--- config.mk ---
export PLATFORM = ihp-sg13g2
export DESIGN_NAME = lfsr_rng_multi
export DESIGN_NICKNAME = d
export VERILOG_FILES = /design/src/rtl/lfsr_rng_multi.sv
export SDC_FILE = /design/constraint.sdc
export NUM_CORES = 1
export LEC_CHECK = 0
export ABC_AREA = 1
export BUFFER_PORTS_ARGS = -buffer_cell sg13g2_buf_2
export CELL_PAD_IN_SITES_DETAIL_PLACEMENT = 1
export CELL_PAD_IN_SITES_GLOBAL_PLACEMENT = 1
export CORE_MARGIN = 17
export CORE_UTILIZATION = 41
export DETAILED_ROUTE_END_ITERATION = 8
export HOLD_SLACK_MARGIN = 0.03
export PLACE_DENSITY = 0.85
export SETUP_SLACK_MARGIN = 0.1
export SYNTH_ARGS = -nofsm -noshare
export SYNTH_HDL_FRONTEND = slang
export SYNTH_SLANG_ARGS = --single-unit
--- constraint.sdc ---
create_clock -name clka -period 1.5 [get_ports clka]
set_clock_uncertainty 0.15 [all_clocks]
set_input_delay 0.3 -clock clka [delete_from_list [all_inputs] [get_ports clka]]
set_output_delay 0.3 -clock clka [all_outputs]
set_load 0.1 [all_outputs]
--- src/rtl/lfsr_rng_multi.sv ---
// Multi-channel bounded random number generator on a Fibonacci LFSR, negedge-clocked.
// Optional SEED_LOAD_EN macro adds seed_load/seed_in ports for reseeding while idle.
module lfsr_rng_multi #(
  parameter int unsigned          LFSR_W    = 24,
  parameter logic [LFSR_W-1:0]    TAP_MASK  = 24'hE10000,
  parameter logic [LFSR_W-1:0]    SEED      = 24'h0ACE1E,
  parameter int unsigned          NUM_CH    = 3,
  parameter int unsigned          OUT_W     = 4,
  parameter int unsigned          MAX_VAL   = 9,
  parameter int unsigned          MAX_RETRY = 15
) (
  input  logic                      clka,
  input  logic                      restart,
  input  logic                      new_game,
  input  logic                      req,
`ifdef SEED_LOAD_EN
  input  logic                      seed_load,
  input  logic [LFSR_W-1:0]         seed_in,
`endif
  output logic                      busy,
  output logic                      valid,
  output logic [NUM_CH*OUT_W-1:0]   rand_out,
  output logic                      fallback,
  output logic [LFSR_W-1:0]         lfsr_q
);

  localparam int unsigned CNT_W = $clog2(MAX_RETRY + 1);
  localparam int unsigned RW    = NUM_CH * OUT_W;

  typedef enum logic [1:0] {StIdle, StStep, StDone} state_e;

  state_e            r_state, w_state_d;
  logic [LFSR_W-1:0] r_lfsr, w_lfsr_d;
  logic [CNT_W-1:0]  r_cnt, w_cnt_d;
  logic [NUM_CH-1:0] r_acc, w_acc_d;
  logic [RW-1:0]     r_work, w_work_d;
  logic [RW-1:0]     r_rand, w_rand_d;
  logic              r_fb_work, w_fb_work_d;
  logic              r_fb, w_fb_d;

  logic              w_seed_load;
  logic [LFSR_W-1:0] w_seed_in;
  logic [LFSR_W-1:0] w_shift;
  logic [LFSR_W-1:0] w_adv;
  logic [OUT_W-1:0]  w_cand;

`ifdef SEED_LOAD_EN
  assign w_seed_load = seed_load;
  assign w_seed_in   = seed_in;
`else
  assign w_seed_load = 1'b0;
  assign w_seed_in   = '0;
`endif

  assign w_shift = {r_lfsr[LFSR_W-2:0], ^(r_lfsr & TAP_MASK)};
  // Lock-up guard: an all-zero register would otherwise shift zeros forever.
  assign w_adv   = (r_lfsr == '0) ? SEED : w_shift;

  always_comb begin
    w_state_d   = r_state;
    w_lfsr_d    = (r_lfsr == '0) ? SEED : r_lfsr;
    w_cnt_d     = r_cnt;
    w_acc_d     = r_acc;
    w_work_d    = r_work;
    w_rand_d    = r_rand;
    w_fb_work_d = r_fb_work;
    w_fb_d      = r_fb;
    w_cand      = '0;

    if (new_game) begin
      w_state_d   = StIdle;
      w_rand_d    = '0;
      w_fb_d      = 1'b0;
      w_fb_work_d = 1'b0;
      w_acc_d     = '0;
      w_cnt_d     = '0;
    end else begin
      unique case (r_state)
        StIdle: begin
          if (w_seed_load) begin
            w_lfsr_d = (w_seed_in == '0) ? SEED : w_seed_in;
          end else if (req) begin
            w_state_d   = StStep;
            w_acc_d     = '0;
            w_cnt_d     = '0;
            w_fb_work_d = 1'b0;
          end
        end
        StStep: begin
          w_lfsr_d = w_adv;
          w_cnt_d  = r_cnt + 1'b1;
          for (int unsigned c = 0; c < NUM_CH; c++) begin
            w_cand = w_adv[c*OUT_W +: OUT_W];
            if (!r_acc[c] && (w_cand != '0) && (w_cand <= OUT_W'(MAX_VAL))) begin
              w_work_d[c*OUT_W +: OUT_W] = w_cand;
              w_acc_d[c]                 = 1'b1;
            end
          end
          if (&w_acc_d) begin
            w_state_d = StDone;
            w_rand_d  = w_work_d;
            w_fb_d    = r_fb_work;
          end else if (w_cnt_d == CNT_W'(MAX_RETRY)) begin
            for (int unsigned c = 0; c < NUM_CH; c++) begin
              if (!w_acc_d[c]) begin
                w_work_d[c*OUT_W +: OUT_W] = OUT_W'((c % MAX_VAL) + 1);
              end
            end
            w_fb_work_d = 1'b1;
            w_state_d   = StDone;
            w_rand_d    = w_work_d;
            w_fb_d      = 1'b1;
          end
        end
        StDone: begin
          w_state_d = StIdle;
        end
        default: begin
          w_state_d = StIdle;
        end
      endcase
    end
  end

  always_ff @(negedge clka) begin
    if (restart) begin
      r_state   <= StIdle;
      r_lfsr    <= SEED;
      r_cnt     <= '0;
      r_acc     <= '0;
      r_work    <= '0;
      r_rand    <= '0;
      r_fb_work <= 1'b0;
      r_fb      <= 1'b0;
    end else begin
      r_state   <= w_state_d;
      r_lfsr    <= w_lfsr_d;
      r_cnt     <= w_cnt_d;
      r_acc     <= w_acc_d;
      r_work    <= w_work_d;
      r_rand    <= w_rand_d;
      r_fb_work <= w_fb_work_d;
      r_fb      <= w_fb_d;
    end
  end

  assign busy     = (r_state != StIdle);
  assign valid    = (r_state == StDone);
  assign rand_out = r_rand;
  assign fallback = r_fb;
  assign lfsr_q   = r_lfsr;

endmodule

==> results of run 1 <==
[synth_stat cells (3+ instances only)]
cell      count  area (sq um)
nand2_1      65           472
dfrbpq_1     59          2890
inv_1        49           267
nor2_1       38           276
o21ai_1      34           308
nand3_1      27           245
a21oi_1      24           218
nand2_2      23           250
nor2_2       15           163
a22oi_1      10           108
buf_1         8          58.1
nor2b_2       7          88.9
nor3_1        4          36.3
inv_2         3          21.8
[per-stage QoR]
step	util (%)	instance area, sq um	cells	setup TNS (ns)
3_3_place_gp	68.1	8980	574	-20.97
3_5_place_dp	68.1	8980	574	-24.01
2_1_floorplan	-	6220	438	-17.04
[cell families after synthesis]
kind of cell / synth area share (%)
compound gates: 12.2
flops: 51.9
simple gates: 28.2
xor+xnor: 0.782
buf+inv: 6.84
other cells: 0.130
==> results.sh, run 1 <==
export IMPL_cts_resized=134
export IMPL_status="aborted with a tool error"
export IMPL_postCtsSetupBuffers=89
export IMPL_avgSynthCellArea_sq_um=14.7
export IMPL_ys_seq_elements=59
export IMPL_yosys_warnings=1
export IMPL_die_w_microns=151
export IMPL_synth_area_sq_mm=0.00557
export IMPL_ctsHtreeMaxLevel=4
export IMPL_first_error="[ERROR DPL-0033] detailed placement checks failed during check placement."
export IMPL_root_buffer="buf_4"
export IMPL_cts_hold_fix_buffers=0
export IMPL_clock_path_buffers=2
export IMPL_numPortBuffers=42
export IMPL_stop_stage="clock tree synthesis"
export IMPL_finalWeightedCongestion=0.486
export IMPL_ioPinCount=43
export IMPL_die_h_microns=151
export IMPL_dp_hpwl_microns=13500
export IMPL_synth_cells=380
export IMPL_dp_slack_ns=-0.513
export IMPL_start_util_pct=42.3
export IMPL_num_rows=30
export IMPL_yosysSeqAreaShare_pct=51.9
export IMPL_synthFlopType="dfrbpq_1"
export IMPL_ys_types=25
export IMPL_cts_buffers_inserted=17
export IMPL_cts_sinks=59
==> run 2, diff against run 1 <==
CELL_PAD_IN_SITES_DETAIL_PLACEMENT = not set   (was 1)
CELL_PAD_IN_SITES_GLOBAL_PLACEMENT = not set   (was 1)
CORE_UTILIZATION = 40   (was 41)
HOLD_SLACK_MARGIN = not set   (was 0.03)
PLACE_DENSITY = not set   (was 0.85)
PLACE_DENSITY_LB_ADDON = 0.15   (was not set)
SETUP_SLACK_MARGIN = not set   (was 0.1)
clock period = 2 ns   (was 1.5 ns; I/O delays follow)
==> run 2 against run 1 <==
Against the previous run:
- the flow now finishes, with violations (max-fanout violations, negative setup slack)
- synthesized area stayed put
- synthesized cell count is the same
==> results.sh, run 2 <==
export IMPL_status="complete, but fails checks"
export IMPL_violations="max-fanout violations, negative setup slack"
export IMPL_first_pass_iters=4
export IMPL_cellPowerDensity_mw_per_mm2=334
export IMPL_drtAntennaViolNets=0
export IMPL_min_path_type="register to register"
export IMPL_cp_max_fo=3
export IMPL_grt_pass1_wl_microns=19700
export IMPL_endpoint_kind="output port"
export IMPL_core_area_sq_mm=0.0133
export IMPL_total_power_mw=3.12
export IMPL_critPathMaxStageDelay_ns=0.20
export IMPL_grt_usage_pct=7.51
export IMPL_clock_latency_ns=0.33
export IMPL_finalWorstSetupSlack_ns=-0.295
export IMPL_grt_pass1_vias=3138
export IMPL_dp_hpwl_microns=8950
export IMPL_antenna_cells=0
export IMPL_crit_end="valid"
export IMPL_cts_hold_fix_buffers=0
export IMPL_ys_types=25
export IMPL_cp_slowest_cell="dfrbpq_2"
export IMPL_holdCritStartpoint="r_cnt[3]"
export IMPL_yosysSeqAreaShare_pct=51.9
export IMPL_netlist_top_cells_area="dfrbpq_1, nand2_1, o21ai_1"
export IMPL_finalWeightedCongestion=0.480
export IMPL_largest_register_ff_count=24
export IMPL_synthTopCellsByCount="nand2_1, dfrbpq_1, inv_1, nor2_1, o21ai_1"
export IMPL_grt_start_max_net_pins=17
export IMPL_nFillCells=669
export IMPL_crit_chain="inv_4 -> nor2_2 -> buf_16"
export IMPL_drt_iter0_drc=135
export IMPL_cts_buffers_inserted=17
export IMPL_antenna_found_initial=0
export IMPL_synthFlopType="dfrbpq_1"
export IMPL_synth_area_sq_mm=0.00557
export IMPL_wirelength_microns=12400
export IMPL_start_util_pct=41.8
export IMPL_num_rows=30
export IMPL_layout_common_cells="inv_1, buf_1, nand2_1"
export IMPL_drc=0
export IMPL_cts_tree="built"
export IMPL_worstPathRequired_ns=1.45
export IMPL_worst_path_buf_inv=2
export IMPL_hold_viol_final=0
export IMPL_path_clk_slew_ns=0.03
export IMPL_placed_area_sq_mm=0.00811
export IMPL_synth_cells=380
export IMPL_synth_most_common_cell="nand2_1"
export IMPL_worstPathArrival_ns=1.75
export IMPL_critPathLaunchType="register"
export IMPL_die_w_microns=152
export IMPL_synth_largest_area_cell="dfrbpq_1"
export IMPL_crit_start="r_state[1]"
export IMPL_clock_path_buffers=2
export IMPL_maxSlewViolCount=0
export IMPL_stdcell_area_sq_mm=0.00935
export IMPL_avgSynthCellArea_sq_um=14.7
export IMPL_numPortBuffers=42
export IMPL_drive_above_1_share_pct=29.4
export IMPL_ff2ff_path_depth=17
export IMPL_criticalPathCategory="register to output port"
export IMPL_reg2reg_to="rand_out[8]"
export IMPL_crit_cells=3
export IMPL_cts_sinks=59
export IMPL_rsz0062_at_grt="yes"
export IMPL_drv_cap=0
export IMPL_ctsHtreeMaxLevel=4
export IMPL_grt_overflow=0
export IMPL_vias=3139
export IMPL_ir_drop_uv=8180
export IMPL_ys_seq_elements=59
export IMPL_power_leakage_nw=337
export IMPL_slew_headroom_pct=91.8
export IMPL_drv_fanout=1
export IMPL_regArea_sq_mm=0.00296
export IMPL_dieArea_sq_mm=0.0231
export IMPL_yosys_warnings=1
export IMPL_ff2ff_setup_slack_ns=0.16
export IMPL_dp_slack_ns=-0.273
export IMPL_root_buffer="buf_4"
export IMPL_wl_per_cell_microns=19.7
export IMPL_ioPinCount=43
export IMPL_viasPerCell=4.97
export IMPL_multi_input_area_sq_mm=0.00236
export IMPL_yosys_area_top_type_share_pct=51.9
export IMPL_final_common_cell="inv_1"
export IMPL_setup_viol=39
export IMPL_area_growth_pct=67.9
export IMPL_r2r_start="lfsr_q[9]"
export IMPL_taps=0
export IMPL_crit_family="flip-flops"
export IMPL_nNetsFinal=633
export IMPL_tightest_slew_ns=0.206
export IMPL_die_h_microns=152
-- run 2: cell counts after synthesis --
No cell type changed its count.
-- run 2: what timing repair did --
| action | 4_1_cts | 5_1_grt |
|---|---|---|
| endpoints found under the setup margin | 39 | 53 |
| pin swaps | 2 | 5 |
| hold endpoints to repair | 0 | 0 |
| resized for setup | 24 | 6 |
| setup buffers | 32 | 11 |
-- run 2: how the worst min path moves through the flow --
stage / depth (start not counted) / slack, ns / to
after floorplan: 1 / 0.11 / r_cnt[3]
after detailed placement: 1 / 0.13 / r_cnt[3]
final: 1 / 0.14 / r_cnt[3]
after global routing: 2 / 0.17 / r_work[10]
after global placement: 1 / 0.13 / r_cnt[3]
after CTS: 1 / 0.14 / r_cnt[3]
-- run 2: per-stage QoR --
step / TNS [ns] / utilization [%] / cells / hold WS, ns
4_1_cts: -7.71 / 69.0 / 621 / 0.139
5_1_grt: -8.85 / 70.1 / 632 / 0.170
3_3_place_gp: -11.94 / 60.8 / 509 / 0.129
2_1_floorplan: -7.32 / - / 438 / 0.110
3_5_place_dp: -12.47 / 60.8 / 509 / 0.130
6_report: -7.12 / 70.1 / 632 / 0.137
-- run 2: power by group --
group          switching [mW]  internal (mW)  total (mW)
sequential             0.0160           1.61        1.62
combinational           0.155          0.116       0.271
clock                   0.525          0.703        1.23
total                   0.696           2.43        3.12
-- run 2: cell type report --
type / instances / share of cell area, %
Sequential cell: 59 / 31.7
Clock buffer: 17 / 4.19
Multi-Input combinational cell: 257 / 25.3
Inverter: 52 / 3.45
Tie cell: 59 / 4.58
Timing Repair Buffer: 124 / 27.1
Clock inverter: 64 / 3.72
-- run 2: layer usage --
layer	track usage (%)	routed length (microns)	vias to the layer above
Metal5	0	0	-
Metal4	0.217	314	0
Metal2	19.0	6860	1363
Metal1	-	-	1710
Metal3	11.8	5270	66
-- run 2: kinds of logic after synthesis --
family	after synthesis	share of synthesized area, %
and+or+nand+nor	183	28.2
DFF	59	51.9
xor gates and xnor gates	3	0.782
other	1	0.130
AOI/OAI and AO/OA	71	12.2
buffers and inverters	63	6.84
Note: power is estimated with default switching activity, not from simulation.
==> run 3, diff against run 2 <==
PLACE_DENSITY_LB_ADDON = 0.1   (was 0.15)
==> run 3 against run 2 <==
Against the previous run:
- the flow still finishes with violations (max-fanout violations, negative setup slack)
- non-clock buffer count up 4
- power barely moved
- count of clock-buffer cells in the layout did not move
- sequential share of layout area shrank 0.12 points
- sequential power hardly changed
- via count shrank 1.3%
- final area is 0.37% higher
- core utilization rose by 0.26 points
- worst setup slack got worse by 0.0030 ns
- clock power barely moved
- die area unchanged
- critical path type unchanged
- largest cell class unchanged
- highest routed layer unchanged
==> results.sh, run 3 (same netlist as run 2, synthesis figures left out) <==
export IMPL_status="complete, but fails checks"
export IMPL_violations="max-fanout violations, negative setup slack"
export IMPL_drc=0
export IMPL_dpl_cell_count=505
export IMPL_power_frac_comb_pct=8.7
export IMPL_vias=3099
export IMPL_grt_pass1_vias=3221
export IMPL_root_buffer="buf_4"
export IMPL_holdCritStartpoint="r_cnt[3]"
export IMPL_antenna_found_initial=0
export IMPL_power_internal_mw=2.42
export IMPL_wl_metal3_microns=4990
export IMPL_viasPerCell=4.87
export IMPL_worstPathArrival_ns=1.75
export IMPL_ioPinCount=43
export IMPL_antenna_cells=0
export IMPL_hold_viol_final=0
export IMPL_dr_wl_metal4_microns=369
export IMPL_numPortBuffers=42
export IMPL_endpoint_kind="output port"
export IMPL_ir_drop_uv=8630
export IMPL_finalWorstSetupSlack_ns=-0.298
export IMPL_start_util_pct=41.8
export IMPL_criticalPathCategory="register to output port"
export IMPL_area_growth_pct=68.5
export IMPL_ctsHtreeMaxLevel=4
export IMPL_cts_tree="built"
export IMPL_metal2Wirelength_microns=6880
export IMPL_ff2ff_setup_slack_ns=0.15
export IMPL_grt_usage_pct=7.48
export IMPL_grt_pass1_wl_microns=19900
export IMPL_clock_latency_ns=0.33
export IMPL_hold_end="r_cnt[3]"
export IMPL_nFillCells=644
export IMPL_final_common_cell="inv_1"
export IMPL_cellPowerDensity_mw_per_mm2=332
export IMPL_drv_fanout=1
export IMPL_cts_sinks=59
export IMPL_r2r_start="lfsr_q[9]"
export IMPL_clock_path_buffers=2
export IMPL_setup_viol=39
export IMPL_power_leakage_nw=334
export IMPL_dieArea_sq_mm=0.0231
export IMPL_first_pass_iters=4
export IMPL_path_clk_slew_ns=0.03
export IMPL_num_rows=30
export IMPL_die_h_microns=152
export IMPL_slew_headroom_pct=90.6
export IMPL_taps=0
export IMPL_worstPathRequired_ns=1.45
export IMPL_min_path_type="register to register"
export IMPL_maxSlewViolCount=0
export IMPL_core_area_sq_mm=0.0133
export IMPL_total_power_mw=3.12
export IMPL_pwr_share_clk_pct=39.3
export IMPL_drt_iter0_drc=224
export IMPL_rsz0062_at_grt="yes"
export IMPL_wirelength_microns=12200
export IMPL_cts_buffers_inserted=17
export IMPL_critPathLaunchType="register"
export IMPL_drive_above_1_share_pct=29.7
export IMPL_largest_register_ff_count=24
export IMPL_fin_cells=636
export IMPL_tightest_slew_ns=0.235
export IMPL_dp_hpwl_microns=8690
export IMPL_finalWeightedCongestion=0.469
export IMPL_grt_overflow=0
export IMPL_ff2ff_path_depth=18
export IMPL_reg2reg_to="rand_out[6]"
export IMPL_whs_path_depth=1
export IMPL_p_seq_share_pct=52.0
export IMPL_switching_share_pct=22.2
export IMPL_die_w_microns=152
export IMPL_power_switching_mw=0.694
export IMPL_nNetsFinal=637
export IMPL_wl_per_cell_microns=19.2
export IMPL_drtAntennaViolNets=0
export IMPL_layout_common_cells="inv_1, buf_1, nand2_1"
export IMPL_grt_start_max_net_pins=17
export IMPL_drv_cap=0
export IMPL_cp_max_fo=3
[run 3: changes by cell type in the layout (fill, tap and decap cells not counted)]
cell / before / now
buf_8: 23 / 22
a21oi_1: 22 / 21
buf_4: 4 / 6
a21oi_2: 4 / 5
buf_2: 8 / 9
buf_1: 67 / 69
[run 3: area by class of cell]
cell class              instances  area, sq um  share of cell area (%)
inverters                      52          323                    3.44
clock buffers                  17          392                    4.17
repair buffers                128         2570                    27.3
flip-flops and latches         59         2960                    31.5
multi-input cells             257         2370                    25.2
clock inverters                64          348                    3.71
tie cells                      59          428                    4.56
[run 3: metal layers]
| layer | vias to the layer above | part of all wire, % | global-route usage (%) |
|---|---|---|---|
| Metal2 | 1308 | 56 | 19.5 |
| Metal4 | 0 | 3.0 | 0.0985 |
| Metal1 | 1717 | - | - |
| Metal3 | 74 | 41 | 11.3 |
| Metal5 | - | 0 | 0 |
[run 3: critical path: stages (launching register included)]
cell      delay [ns]
dfrbpq_2        0.20
inv_4           0.03
nor2_2          0.08
buf_16          0.11
[run 3: worst max-delay path by stage]
stage / start / endpoint / slack, ns / depth (start not counted)
2_1_floorplan: new_game / lfsr_q[11] / -0.19 / 6
5_1_grt: r_state[1] / valid / -0.36 / 3
3_3_place_gp: new_game / lfsr_q[0] / -0.22 / 6
3_5_place_dp: new_game / lfsr_q[0] / -0.26 / 6
6_report: r_state[1] / valid / -0.30 / 3
4_1_cts: r_state[1] / valid / -0.31 / 3
[run 3: power groups by stage]
stage	logic, mW	registers, mW	clock network (mW)
after floorplan	0.0988	1.68	0.128
after global placement	0.247	1.64	0.128
after global routing	0.293	1.62	1.36
after detailed placement	0.249	1.64	0.128
final	0.272	1.62	1.23
after CTS	0.263	1.62	1.23
[run 3: per-stage QoR]
step	utilization (%)	hold slack [ns]	setup TNS [ns]	setup WS (ns)	cell area [sq um]
2_1_floorplan	-	0.110	-7.32	-0.193	6190
6_report	70.4	0.143	-6.84	-0.298	9390
4_1_cts	69.3	0.144	-7.44	-0.314	9250
5_1_grt	70.4	0.160	-8.78	-0.358	9390
3_3_place_gp	60.8	0.125	-10.58	-0.224	8110
3_5_place_dp	60.8	0.136	-11.46	-0.256	8110
[run 3: repair_timing]
action | CTS | global route
resized for setup | 24 | 5
hold buffers | 0 | 0
setup buffers | 38 | 13
endpoints found under the setup margin | 39 | 60
pin swaps | 2 | 5
==> run 4, diff against run 3 <==
CORE_MARGIN = 18   (was 17)
==> run 4 against run 3 <==
Against the previous run:
- the run still ends with max-fanout violations, negative setup slack unresolved
- core utilization down 0.12 points
- flip-flop and latch count unchanged
- wire length down 0.83%
- die area up 2.6%
- register-to-register slack better by 0.02 ns
- sequential share of layout area up 0.055 points
- final cell count down 0.47%
- critical endpoint unchanged
- largest power group unchanged
==> results.sh, run 4 (same netlist as run 2, synthesis figures left out) <==
export IMPL_status="complete, but fails checks"
export IMPL_violations="max-fanout violations, negative setup slack"
export IMPL_cellPowerDensity_mw_per_mm2=332
export IMPL_numPortBuffers=42
export IMPL_dp_hpwl_microns=8780
export IMPL_dp_slack_ns=-0.272
export IMPL_viasPerCell=4.80
export IMPL_core_area_sq_mm=0.0133
export IMPL_vias=3037
export IMPL_taps=0
export IMPL_power_leakage_nw=343
export IMPL_dpl_cell_count=505
export IMPL_wirelength_microns=12100
export IMPL_final_common_cell="inv_1"
export IMPL_area_growth_pct=68.2
export IMPL_drv_cap=0
export IMPL_slew_headroom_pct=90.7
export IMPL_num_rows=30
export IMPL_grt_pass1_vias=3196
export IMPL_grt_start_max_net_pins=17
export IMPL_drt_iter0_drc=217
export IMPL_antenna_cells=0
export IMPL_ctsHtreeMaxLevel=4
export IMPL_maxSlewViolCount=0
export IMPL_ioPinCount=43
export IMPL_tightest_slew_ns=0.234
export IMPL_path_clk_slew_ns=0.02
export IMPL_worstPathRequired_ns=1.45
export IMPL_cts_buffers_inserted=17
export IMPL_cts_tree="built"
export IMPL_grt_usage_pct=7.34
export IMPL_drv_fanout=1
export IMPL_hold_slack_ns=0.145
export IMPL_die_w_microns=154
export IMPL_fin_cells=633
export IMPL_start_util_pct=41.8
export IMPL_first_pass_iters=4
export IMPL_hold_viol_final=0
export IMPL_worst_path_buf_inv=2
export IMPL_ir_drop_uv=11200
export IMPL_antenna_found_initial=0
export IMPL_nFillCells=625
export IMPL_worstPathArrival_ns=1.75
export IMPL_layout_common_cells="inv_1, buf_1, nand2_1, tiehi"
export IMPL_stdcell_area_sq_mm=0.00937
export IMPL_wl_per_cell_microns=19.2
export IMPL_rsz0062_at_grt="yes"
export IMPL_critPathMaxStageDelay_ns=0.20
export IMPL_clock_path_buffers=2
export IMPL_nNetsFinal=634
export IMPL_grt_overflow=0
export IMPL_die_h_microns=154
export IMPL_critPathLaunchType="register"
export IMPL_finalWeightedCongestion=0.464
export IMPL_drive_above_1_share_pct=29.9
export IMPL_cts_sinks=59
export IMPL_drtAntennaViolNets=0
export IMPL_clock_latency_ns=0.33
export IMPL_cp_slowest_cell="dfrbpq_2"
export IMPL_root_buffer="buf_4"
export IMPL_cp_max_fo=3
export IMPL_placed_area_sq_mm=0.00811
export IMPL_criticalPathCategory="register to output port"
export IMPL_grt_pass1_wl_microns=19700
export IMPL_cts_hold_fix_buffers=0
export IMPL_total_power_mw=3.11
export IMPL_dieArea_sq_mm=0.0237
export IMPL_drc=0
export IMPL_finalWorstSetupSlack_ns=-0.298
export IMPL_setup_viol=39
export IMPL_largest_register_ff_count=24
export IMPL_crit_family="flip-flops"
export IMPL_crit_chain="inv_4 -> nor2_2 -> buf_16"
export IMPL_utilization_pct=70.3
export IMPL_min_path_type="register to register"
export IMPL_tns_ns=-6.99
export IMPL_endpoint_kind="output port"
## run 4: cell count changes in the layout (fill, tap and decap cells not counted), sizes merged
cell / previous run / this run
buf: 145 / 142
## run 4: routing by layer
metal / GRT usage, % / vias to the layer above / wire length (microns)
Metal3: 11.5 / 49 / 5100
Metal5: 0 / - / 0
Metal1: - / 1714 / -
Metal2: 18.7 / 1274 / 6800
Metal4: 0.0774 / 0 / 232
## run 4: final timing paths
kind              startpoint  slack [ns]        to  cells past startpoint
setup reg to reg  lfsr_q[23]        0.17  fallback                     17
hold / removal      r_cnt[3]        0.14  r_cnt[3]                      1
hold reg to reg     r_cnt[3]        0.14  r_cnt[3]                      1
setup / recovery  r_state[1]       -0.30     valid                      3
## run 4: repair_timing
item                                    in CTS  in global routing
setup buffers                               33                 15
endpoints found under the setup margin      39                 57
pin swaps                                    2                  4
gates cloned                                 0                  0
resized for setup                           24                  3
## run 4: cell type report
class                      count  area [sq um]  share of cell area [%]
sequential                    59          2960                    31.6
inverter                      52           319                    3.41
multi-input combinational    257          2360                    25.2
clock buffer                  17           392                    4.18
tie                           59           428                    4.57
timing repair buffer         125          2560                    27.3
clock inverter                64           348                    3.72
## run 4: power breakdown
group	internal (mW)	switching, mW
Combinational	0.116	0.155
Clock	0.702	0.516
Sequential	1.61	0.0154
